[src/rtl/retire_trace_buffer_if.sv]
// Drain side of the retire trace buffer: FIFO head fields plus a valid/ready handshake.
interface retire_trace_buffer_if;
    logic        out_valid;
    logic        out_ready;
    logic [2:0]  out_kind;
    logic [31:0] out_inum;
    logic [15:0] out_pc;
    logic [15:0] out_instr;
    logic [3:0]  out_reg;
    logic [15:0] out_value;
    logic [15:0] out_addr;

    modport master (
        output out_valid, out_kind, out_inum, out_pc, out_instr, out_reg, out_value, out_addr,
        input  out_ready
    );

    modport slave (
        input  out_valid, out_kind, out_inum, out_pc, out_instr, out_reg, out_value, out_addr,
        output out_ready
    );
endinterface

[src/rtl/retire_trace_buffer.sv]
// Retire-event recorder: classifies every retire cycle, stamps it with an instruction number and
// queues it in a first-word-fall-through FIFO drained over a valid/ready port.
module retire_trace_buffer #(
    parameter int DEPTH      = 16,
    parameter int MAX_CYCLES = 100000
) (
    input  logic                  clk,
    input  logic                  rst,
    input  logic [15:0]           pc,
    input  logic [15:0]           instr,
    input  logic                  write_reg,
    input  logic [3:0]            dst_reg,
    input  logic [15:0]           dst_data,
    input  logic                  mem_read,
    input  logic                  mem_write,
    input  logic [15:0]           mem_addr,
    input  logic [15:0]           mem_data,
    input  logic                  hlt,
    retire_trace_buffer_if.master drain,
    output logic [31:0]           cycle_count,
    output logic [31:0]           inst_count,
    output logic                  overflow,
    output logic                  timeout,
    output logic                  done
);
    localparam int          AW         = $clog2(DEPTH);
    localparam int          CW         = AW + 1;
    localparam logic [31:0] LAST_CYCLE = 32'(MAX_CYCLES - 1);

    localparam logic [2:0] KIND_NOP   = 3'd0;
    localparam logic [2:0] KIND_REG   = 3'd1;
    localparam logic [2:0] KIND_LOAD  = 3'd2;
    localparam logic [2:0] KIND_STORE = 3'd3;
    localparam logic [2:0] KIND_HALT  = 3'd4;

    typedef enum logic [1:0] {ST_CAPTURE, ST_DRAIN, ST_DONE} state_t;

    typedef struct packed {
        logic [2:0]  kind;
        logic [31:0] inum;
        logic [15:0] pc;
        logic [15:0] instr;
        logic [3:0]  rnum;
        logic [15:0] value;
        logic [15:0] addr;
    } entry_t;

    state_t      state;
    entry_t      mem [DEPTH];
    entry_t      event_entry;
    entry_t      head;
    logic [AW:0] wr_ptr;
    logic [AW:0] rd_ptr;
    logic [AW:0] count;
    logic        capturing;
    logic        empty;
    logic        full;
    logic        pop;
    logic        push;
    logic        drop;

    // Fields that do not belong to the chosen kind stay zero so the trace is unambiguous.
    always_comb begin
        event_entry       = '0;
        event_entry.kind  = KIND_NOP;
        event_entry.inum  = inst_count;
        event_entry.pc    = pc;
        event_entry.instr = instr;
        if (write_reg) begin
            event_entry.kind  = mem_read ? KIND_LOAD : KIND_REG;
            event_entry.rnum  = dst_reg;
            event_entry.value = dst_data;
            if (mem_read) begin
                event_entry.addr = mem_addr;
            end
        end else if (hlt) begin
            event_entry.kind = KIND_HALT;
        end else if (mem_write) begin
            event_entry.kind  = KIND_STORE;
            event_entry.value = mem_data;
            event_entry.addr  = mem_addr;
        end
    end

    assign count     = wr_ptr - rd_ptr;
    assign empty     = (count == '0);
    assign full      = (count == CW'(DEPTH));
    assign capturing = (state == ST_CAPTURE);
    assign pop       = !empty && drain.out_ready;
    assign push      = capturing && (!full || pop);
    assign drop      = capturing && full && !pop;
    assign done      = (state == ST_DONE);

    assign head              = mem[rd_ptr[AW-1:0]];
    assign drain.out_valid   = !empty;
    assign drain.out_kind    = empty ? '0 : head.kind;
    assign drain.out_inum    = empty ? '0 : head.inum;
    assign drain.out_pc      = empty ? '0 : head.pc;
    assign drain.out_instr   = empty ? '0 : head.instr;
    assign drain.out_reg     = empty ? '0 : head.rnum;
    assign drain.out_value   = empty ? '0 : head.value;
    assign drain.out_addr    = empty ? '0 : head.addr;

    always_ff @(posedge clk) begin
        if (push) begin
            mem[wr_ptr[AW-1:0]] <= event_entry;
        end
    end

    // A halt ends capture whether or not it fit in the FIFO; timeout only fires without a halt.
    always_ff @(posedge clk) begin
        if (rst) begin
            state       <= ST_CAPTURE;
            wr_ptr      <= '0;
            rd_ptr      <= '0;
            cycle_count <= '0;
            inst_count  <= '0;
            overflow    <= 1'b0;
            timeout     <= 1'b0;
        end else begin
            if (push) begin
                wr_ptr <= wr_ptr + CW'(1);
            end
            if (pop) begin
                rd_ptr <= rd_ptr + CW'(1);
            end
            if (state != ST_DONE && cycle_count != '1) begin
                cycle_count <= cycle_count + 32'd1;
            end
            case (state)
                ST_CAPTURE: begin
                    inst_count <= inst_count + 32'd1;
                    if (drop) begin
                        overflow <= 1'b1;
                    end
                    if (event_entry.kind == KIND_HALT) begin
                        state <= ST_DRAIN;
                    end else if (cycle_count >= LAST_CYCLE) begin
                        timeout <= 1'b1;
                        state   <= ST_DRAIN;
                    end
                end
                ST_DRAIN: begin
                    if (empty || (count == CW'(1) && pop)) begin
                        state <= ST_DONE;
                    end
                end
                default: begin
                end
            endcase
        end
    end
endmodule

[src/flat_wrapper.sv]
// flat-port wrapper written by rule: the top's interface ports become plain ports
module retire_trace_buffer_flat 
#(
    parameter int DEPTH      = 16,
    parameter int MAX_CYCLES = 100000
)
  (clk, rst, pc, instr, write_reg, dst_reg, dst_data, mem_read, mem_write, mem_addr, mem_data, hlt, cycle_count, inst_count, overflow, timeout, done, drain_out_valid, drain_out_kind, drain_out_inum, drain_out_pc, drain_out_instr, drain_out_reg, drain_out_value, drain_out_addr, drain_out_ready);
  retire_trace_buffer_if drain_i ();
  input  logic clk;
  input  logic rst;
  input  logic [15:0] pc;
  input  logic [15:0] instr;
  input  logic write_reg;
  input  logic [3:0] dst_reg;
  input  logic [15:0] dst_data;
  input  logic mem_read;
  input  logic mem_write;
  input  logic [15:0] mem_addr;
  input  logic [15:0] mem_data;
  input  logic hlt;
  output logic [31:0] cycle_count;
  output logic [31:0] inst_count;
  output logic overflow;
  output logic timeout;
  output logic done;
  output wire logic [$bits(drain_i.out_valid)-1:0] drain_out_valid;
  output wire logic [$bits(drain_i.out_kind)-1:0] drain_out_kind;
  output wire logic [$bits(drain_i.out_inum)-1:0] drain_out_inum;
  output wire logic [$bits(drain_i.out_pc)-1:0] drain_out_pc;
  output wire logic [$bits(drain_i.out_instr)-1:0] drain_out_instr;
  output wire logic [$bits(drain_i.out_reg)-1:0] drain_out_reg;
  output wire logic [$bits(drain_i.out_value)-1:0] drain_out_value;
  output wire logic [$bits(drain_i.out_addr)-1:0] drain_out_addr;
  input wire logic [$bits(drain_i.out_ready)-1:0] drain_out_ready;
  assign drain_out_valid = drain_i.out_valid;
  assign drain_out_kind = drain_i.out_kind;
  assign drain_out_inum = drain_i.out_inum;
  assign drain_out_pc = drain_i.out_pc;
  assign drain_out_instr = drain_i.out_instr;
  assign drain_out_reg = drain_i.out_reg;
  assign drain_out_value = drain_i.out_value;
  assign drain_out_addr = drain_i.out_addr;
  assign drain_i.out_ready = drain_out_ready;
  retire_trace_buffer #(.DEPTH(DEPTH), .MAX_CYCLES(MAX_CYCLES)) u_core (.clk(clk), .rst(rst), .pc(pc), .instr(instr), .write_reg(write_reg), .dst_reg(dst_reg), .dst_data(dst_data), .mem_read(mem_read), .mem_write(mem_write), .mem_addr(mem_addr), .mem_data(mem_data), .hlt(hlt), .drain(drain_i), .cycle_count(cycle_count), .inst_count(inst_count), .overflow(overflow), .timeout(timeout), .done(done));
endmodule
[config.mk]
export PLATFORM = asap7
export DESIGN_NAME = retire_trace_buffer_flat
export DESIGN_NICKNAME = d
export VERILOG_FILES = /design/src/rtl/retire_trace_buffer_if.sv /design/src/rtl/retire_trace_buffer.sv /design/src/flat_wrapper.sv
export SDC_FILE = /design/constraint.sdc
export NUM_CORES = 1
export LEC_CHECK = 0
export BUFFER_PORTS_ARGS = -buffer_cell BUFx2_ASAP7_75t_R
export CORE_MARGIN = 1.5
export CORE_UTILIZATION = 48
export CORNER = WC
export CTS_CLUSTER_SIZE = 20
export DETAILED_ROUTE_END_ITERATION = 6
export PLACE_DENSITY = 0.75
export SLEW_MARGIN = 40
export SYNTH_ARGS = -nofsm -noshare
export SYNTH_HDL_FRONTEND = slang
export SYNTH_SLANG_ARGS = --single-unit
[constraint.sdc]
# times in ps, capacitances in fF
create_clock -name clk -period 810 [get_ports clk]
set_clock_uncertainty 20 [all_clocks]
set_input_delay 121.5 -clock clk [delete_from_list [all_inputs] [get_ports clk]]
set_output_delay 121.5 -clock clk [all_outputs]
set_load 2 [all_outputs]
==> summary.md, run 1 <==
| Metric | Value |
|---|---|
| Pwr Density | `6790 nW/um^2` |
| Area grow syn2layout | `5.92%` |
| Clock slew at reported path FFs | `22 ps` |
| Syn avg cell area | `0.126 um^2` |
| Pre-antenna DRT Iters | `6` |
| Internal | `5980 uW` |
| Hold Vio Cnt, Final | `0` |
| Fin crit share | `106%` |
| Synth async-reset ratio | `0%` |
| Most common library cells after synthesis | `1730 x DFFHQNx1, 1481 x NAND2x1, 1429 x OA21x2, 982 x BUFx2, 775 x OA211x2` |
| Reg2reg start | `u_core.rd_ptr[0]` |
| Switch share | `30.5%` |
| Cells after Synth | `9518` |
| Clock Tree Root | `BUFx16f` |
| Die Y | `53.0 um` |
| Clk pwr share | `20.3%` |
| Largest net degree at the start of global routing | `97` |
| Max FO, Critical Path | `50` |
| Area of the die | `2810 um^2` |
| Initial Util | `48.4%` |
| Reg2Reg Capture Point | `u_core.mem[7][55]` |
| Nets | `9404` |
| Most used DFF post-synth | `DFFHQNx1` |
| Vias in the first global route | `75001` |
| Diode count | `0` |
| Failing checks | `setup timing` |
| Residual DRC count | `0` |
| Reg2reg setup slack | `20 ps` |
| Final worst slack | `-50.7 ps` |
| Critical path arrival | `719 ps` |
| First-pass GRT wire length | `43800 um` |
| Post-detailed-route count of antenna-violating nets | `0` |
| H-tree Lvls | `3` |
| Total Routing Usage GR | `12.1%` |
| Setup CP Type | `reg -> out` |
| Iter 0 DRT Violations | `1945` |
| # Max-Cap Violations | `0` |
| Critical Path End Type | `primary output` |
| Flop pwr share | `37.5%` |
| Worst path required time | `669 ps` |
| Ys Warns | `1` |
| Cell taking the most area after synthesis | `DFFHQNx1` |
| Final Util | `51.2%` |
| Worst slew pin tran | `198 ps` |
| VDD IR max | `3.05 mV` |
| Core area | `2480 um^2` |
| Share of layout cells above drive strength 1 | `36.5%` |
| Setup crit end | `drain_out_value[9]` |
| Placed Area | `1200 um^2` |
| Via count | `86208` |
| Logic gate share of total power | `42.2%` |
| IO Count | `262` |
| Psw | `2640 uW` |
| P_leak | `17.1 uW` |
| Core Rows | `184` |
| Vias/cell | `8.78` |
| Die X | `53.0 um` |
| Worst hold-check path type | `in -> reg` |
| Clock sinks | `1730` |
| Synth unique cells | `31` |
| Gpl congestion | `0.576` |
| Worst hold margin | `21.2 ps` |
| Post-synth top area share | `42.0%` |
| #FFs+latches synth | `1730` |
| Routed WL | `29700 um` |
| Final Cell Area | `1270 um^2` |
| Status | `complete, but fails checks` |
| Worst r2r path cells | `13` |
| CTS tree | `done` |
| Synth Cell Area | `1200 um^2` |
| TritonCTS Buffers | `100` |
| Fin crit period | `861 ps` |
| GR Overflow Total | `0` |
| CTS max path bufs | `3` |
| Worst-Skew Late Latency | `144 ps` |
| HPWL after DPL | `18800 um` |
| Fmax | `1160 MHz` |
| Slew headroom | `38.1%` |
| Most numerous cell in the Yosys netlist | `DFFHQNx1` |
| RSZ-0062 raised after global routing | `yes` |
| DR WL/cell | `3.02 um` |
| IO Port Bufs | `261` |
| CP startpoint kind | `register` |
| Final Slew Violations | `0` |
| Seq/Total Area, Yosys | `42.0%` |
| Pre-CTS WS | `39.7 ps` |
| Post-Syn Nets | `9610` |
| Main area contributors after synthesis | `DFFHQNx1 42%, OA21x2 12%, NAND2x1 11%, OA211x2 7.5%, BUFx2 6.0%` |
| Setup-failing EPs final | `104` |
## layout by cell type (no fill, tap or decap), drive strengths merged
cell,netlist,layout
DFFHQN,1730,1730
NAND2,1482,1482
OA21,1429,1429
BUF,986,816
OA211,775,775
INV,717,724
AO21,585,585
OR3,555,555
AND2,310,310
AND3,261,261
AOI21,206,206
OAI21,186,186
NOR2,159,159
XNOR2,26,26
OR2,21,21
OR4,19,19
OR5,17,17
AO22,16,16
AOI22,16,16
AND4,6,6
NOR3,5,5
AOI211,5,5
AND5,3,3
CKINVDC,0,2
MAJ,1,1
XOR2,1,1
FA,1,1
## registers in the layout (all words and copies together) (netlist names), named ones only
name                flops
u_core.rd_ptr           5
u_core.inst_count      32
u_core.state            2
u_core.cycle_count     32
u_core.timeout          1
u_core.mem           1648
u_core.overflow         1
u_core.wr_ptr           5
## power by group through the flow
stage / logic [uW] / clock network [uW] / registers [uW]
2_1_floorplan: 2900 / 0 / 3270
6_report: 3640 / 1760 / 3240
3_3_place_gp: 3340 / 0 / 3300
5_1_grt: 3800 / 1820 / 3260
4_1_cts: 3520 / 1760 / 3240
3_5_place_dp: 3390 / 0 / 3300
## what timing repair did
action / CTS / global route
gates resized for setup: 126 / 100
hold endpoints to repair: 12 / 0
hold buffers: 21 / 0
pin swaps: 4 / 4
gates cloned: 1 / 2
setup buffers: 5 / 2
setup endpoints to repair: 104 / 104
## worst max-delay path, cell delays in order (launching register included)
cell	delay, ps
DFFHQNx3	139
BUFx6f	61
BUFx10	55
OA211x2	80
OR3x1	55
OA211x2	66
OA21x2	41
BUFx6f	28
## metal layers
metal | GRT usage [%] | share of wire, % | routed length, um | vias up
M4 | 2.56 | 12 | 3650 | 484
M7 | 0 | 0 | 0 | -
M6 | 0 | 0 | 0 | 0
M1 | - | - | - | 31439
M5 | 2.09 | 2.4 | 718 | 0
M3 | 24.7 | 49 | 14500 | 6160
M2 | 29.3 | 37 | 10800 | 48125
## cell families (layout without fill, tap and decap cells)
group	Yosys count	in the layout	synth area share, %
compound gates	3218	3218	28.2
simple gates	2838	2838	20.8
flops	1730	1730	42.0
buf+inv	1703	1542	8.61
xor+xnor	27	27	0.363
fa+ha+maj	2	2	0.0279
## per-stage QoR
| step | power (uW) | setup TNS [ps] | instances |
|---|---|---|---|
| CTS | 8510 | -4685 | 9775 |
| floorplan | 6170 | 0 | 9518 |
| global placement | 6630 | 0 | 9568 |
| finish | 8640 | -3493 | 9818 |
| global route | 8880 | -6122 | 9818 |
| detailed placement | 6690 | 0 | 9601 |
## worst min-delay path by stage
| stage | from | endpoint | slack (ps) | cells past startpoint |
|---|---|---|---|---|
| final | rst | u_core.inst_count[24] | 21 | 3 |
| after global routing | mem_data[8] | u_core.mem[9][24] | 10 | 3 |
| after detailed placement | u_core.mem[11][94] | u_core.mem[11][94] | 58 | 1 |
| after floorplan | u_core.mem[11][102] | u_core.mem[11][102] | 56 | 1 |
| after CTS | mem_data[8] | u_core.mem[9][24] | 0.3 | 3 |
| after global placement | u_core.mem[11][97] | u_core.mem[11][97] | 58 | 1 |
## final cells by class
| type | instances | area [um^2] |
|---|---|---|
| multi-input cells | 6085 | 593 |
| inverters | 717 | 31.8 |
| flip-flops and latches | 1730 | 505 |
| fillers | 11595 | 1210 |
| well taps | 461 | 13.4 |
| repair buffers | 676 | 78.4 |
| clock inverters | 7 | 1.39 |
| repair inverters | 2 | 0.233 |
| clock buffers | 140 | 48.8 |
(Power assumes the default switching activity.)
==> inputs of run 2 (changes only) <==
--- a/config.mk
+++ b/config.mk
@@ -11,6 +11,7 @@
 export CORNER = WC
 export CTS_CLUSTER_SIZE = 20
 export DETAILED_ROUTE_END_ITERATION = 6
+export GPL_TIMING_DRIVEN = 0
 export PLACE_DENSITY = 0.75
 export SLEW_MARGIN = 40
 export SYNTH_ARGS = -nofsm -noshare
==> run 2 against run 1 <==
  * The flow still finishes with violations (setup timing)
  * Global-route usage increased by 5.2 points
  * Die area unchanged
  * Worst hold slack lost 8.7 ps
  * Sequential power is essentially flat
  * Worst setup slack got worse by 57 ps
  * First-iteration DRC count rose by 19%
  * Sequential share of layout area fell by 0.92 points
  * Critical path type unchanged
==> summary.md, run 2 (synthesized netlist as in run 1, its figures left out) <==
| Metric | Value |
|---|---|
| Worst-Skew Late Latency | `153 ps (+9 ps)` |
| Clock slew at reported path FFs | `22 ps (about the same)` |
| Total Routing Usage GR | `17.3% (+5.2 points)` |
| VDD IR max | `3.11 mV (+2.0%)` |
| Clock Tree Root | `BUFx16f` |
| Hold path startpoint | `dst_data[14]` |
| Core area | `2480 um^2 (unchanged)` |
| Worst path required time | `669 ps (about the same)` |
| Core Rows | `184 (unchanged)` |
| Pre-antenna DRT Iters | `6 (unchanged)` |
| Worst hold-check path type | `in -> reg` |
| Storage element area | `504 um^2 (about the same)` |
| Via count | `97460 (+13%)` |
| Placed cell count | `10264 (+6.9%)` |
| RSZ-0062 raised after global routing | `yes` |
| Fmax | `1090 MHz (-6.2%)` |
| Residual DRC count | `0 (unchanged)` |
| CP max stage cell | `DFFHQNx1` |
| Largest net degree at the start of global routing | `21 (-78%)` |
| CP most frequent cell | `BUFx2` |
| Worst-path cell chain | `BUFx2, BUFx2, BUFx4f, BUFx3, NAND2x1, OA211x2, OR3x1, AND3x1, OA21x2, BUFx6f` |
| P_leak | `17.3 uW (+1.5%)` |
| TritonCTS Buffers | `99 (-1.0%)` |
| Vias in the first global route | `81585 (+8.8%)` |
| Area of the die | `2810 um^2 (unchanged)` |
| Reg2reg setup slack | `-29 ps (-49 ps)` |
| Vias/cell | `9.33 (+6.2%)` |
| CP peak stage delay | `89 ps (-50 ps)` |
| Most frequent cells in the layout | `1729 x DFFHQNx1, 1478 x NAND2x1, 1429 x OA21x2, 1062 x BUFx2, 775 x OA211x2` |
| HPWL after DPL | `31400 um (+67%)` |
| Critical path arrival | `777 ps (+57 ps)` |
| Diode count | `0 (unchanged)` |
| DR WL/cell | `4.09 um (+35%)` |
| Multi-input gate area | `593 um^2 (unchanged)` |
| Hold Vio Cnt, Final | `0 (unchanged)` |
| Setup CP Type | `reg -> out` |
| # Max-Cap Violations | `0 (unchanged)` |
| Pwr Density | `6940 nW/um^2 (+2.2%)` |
| CP startpoint kind | `register` |
| Max reg flops | `1648 (unchanged)` |
| Worst r2r path cells | `17 (+4)` |
| Top delay family on crit path | `buffers and inverters` |
| Die Y | `53.0 um (unchanged)` |
| Hold Crit Endpoint | `u_core.mem[9][30]` |
| Fin crit share | `113% (+7.1 points)` |
| Initial Util | `48.4% (unchanged)` |
| Hold path cells | `3 (unchanged)` |
| Final worst slack | `-108 ps (-57.3 ps)` |
| Placed Area | `1240 um^2 (+2.9%)` |
| Post-detailed-route count of antenna-violating nets | `0 (unchanged)` |
| Critical Path End Type | `primary output` |
| Share of layout cells above drive strength 1 | `40.3% (+3.8 points)` |
| Max FO, Critical Path | `10 (-80%)` |
| Failing checks | `setup timing` |
| Worst slew pin tran | `207 ps (+9.27 ps)` |
| IO Count | `262 (unchanged)` |
| H-tree Lvls | `3 (unchanged)` |
| Reg2reg start | `u_core.rd_ptr[0]` |
| Gpl congestion | `0.678 (+18%)` |
| Commonest non-fill, non-tap cell in the layout | `DFFHQNx1` |
| Setup-failing EPs final | `178 (+71%)` |
| Final Util | `52.5% (+1.2 points)` |
| Final Slew Violations | `0 (unchanged)` |
| Reg2Reg Capture Point | `u_core.mem[11][101]` |
| CTS max path bufs | `3 (unchanged)` |
| Fillcell total | `12125 (+4.6%)` |
| First-pass GRT wire length | `57300 um (+31%)` |
| Die X | `53.0 um (unchanged)` |
| Clock sinks | `1730 (unchanged)` |
| Routed WL | `42800 um (+44%)` |
| Iter 0 DRT Violations | `2311 (+19%)` |
| Final Cell Area | `1300 um^2 (+2.3%)` |
| Nets | `10044 (+6.8%)` |
| WP buf/inv | `5 (+2)` |
| Status | `complete, but fails checks` |
| IO Port Bufs | `261 (unchanged)` |
| GR Overflow Total | `0 (unchanged)` |
| Post-Layout Cell Count | `10450 (+6.4%)` |
| Slew headroom | `35.2% (-2.9 points)` |
| Fin crit period | `918 ps (+57.3 ps)` |
| Area grow syn2layout | `8.40%` |
| CTS tree | `done` |
## run 2: cell types whose count changed in the layout (fill, tap and decap cells not counted), sizes merged
cell     change
CKINVDC      +6
BUF        +628
INV          -2
## run 2: what timing repair did
action	in CTS	in global routing
setup endpoints to repair	1288	1067
hold endpoints to repair	5	0
setup buffers	23	14
pin swaps	5	7
gates cloned	7	0
hold buffers	9	0
gates resized for setup	381	79
## run 2: area by class of cell
type / instances / share of cell area, %
buffer: 983 / 6.09
inverter: 717 / 2.43
timing repair inverter: 1 / 0.0112
clock buffer: 126 / 3.44
tap: 461 / 1.03
multi-input combinational: 6085 / 45.6
timing repair buffer: 335 / 2.40
clock inverter: 12 / 0.263
sequential: 1730 / 38.8
## run 2: worst max-delay path by stage
stage / slack (ps) / cells past startpoint / to
after floorplan: 7 / 13 / drain_out_inum[24]
after global placement: -219 / 14 / drain_out_kind[1]
after detailed placement: -227 / 14 / drain_out_kind[1]
after CTS: -124 / 14 / drain_out_inum[26]
after global routing: -127 / 14 / drain_out_inum[5]
final: -108 / 10 / drain_out_inum[7]
## run 2: through the flow
stage,setup TNS [ps],setup slack [ps],total power (uW),hold WS (ps)
floorplan,0,7.33,6170,55.6
global placement,-92793,-219,7000,57.2
detailed placement,-67929,-227,7040,58.0
CTS,-12020,-124,8900,1.46
global route,-13347,-127,9170,9.79
finish,-10190,-108,9030,12.5
## run 2: worst register-to-register path: cells and delay by family, from the launching register on
kind	cells	stage delay, ps
AOI/OAI and AO/OA	2	73
xor gates and xnor gates	2	108
adders and majority gates	1	42
buffers and inverters	8	341
DFF	1	86
and+or+nand+nor	4	142
## run 2: power breakdown
part           leakage [uW]  switching [uW]  total, uW  internal (uW)
clock network          1.03             721       1710            986
registers              4.99             306       3240           2930
logic                  11.3            2040       4080           2040
## run 2: layer usage
layer	routed length (um)	GRT usage, %	share of wire, %	up-vias
M1	-	-	-	32712
M2	12700	35.7	30	52997
M3	19600	34.1	46	10172
M4	7630	8.52	18	1470
M5	2720	6.63	6.4	105
M6	81	0	0.19	4
M7	16	0.0506	0.037	-
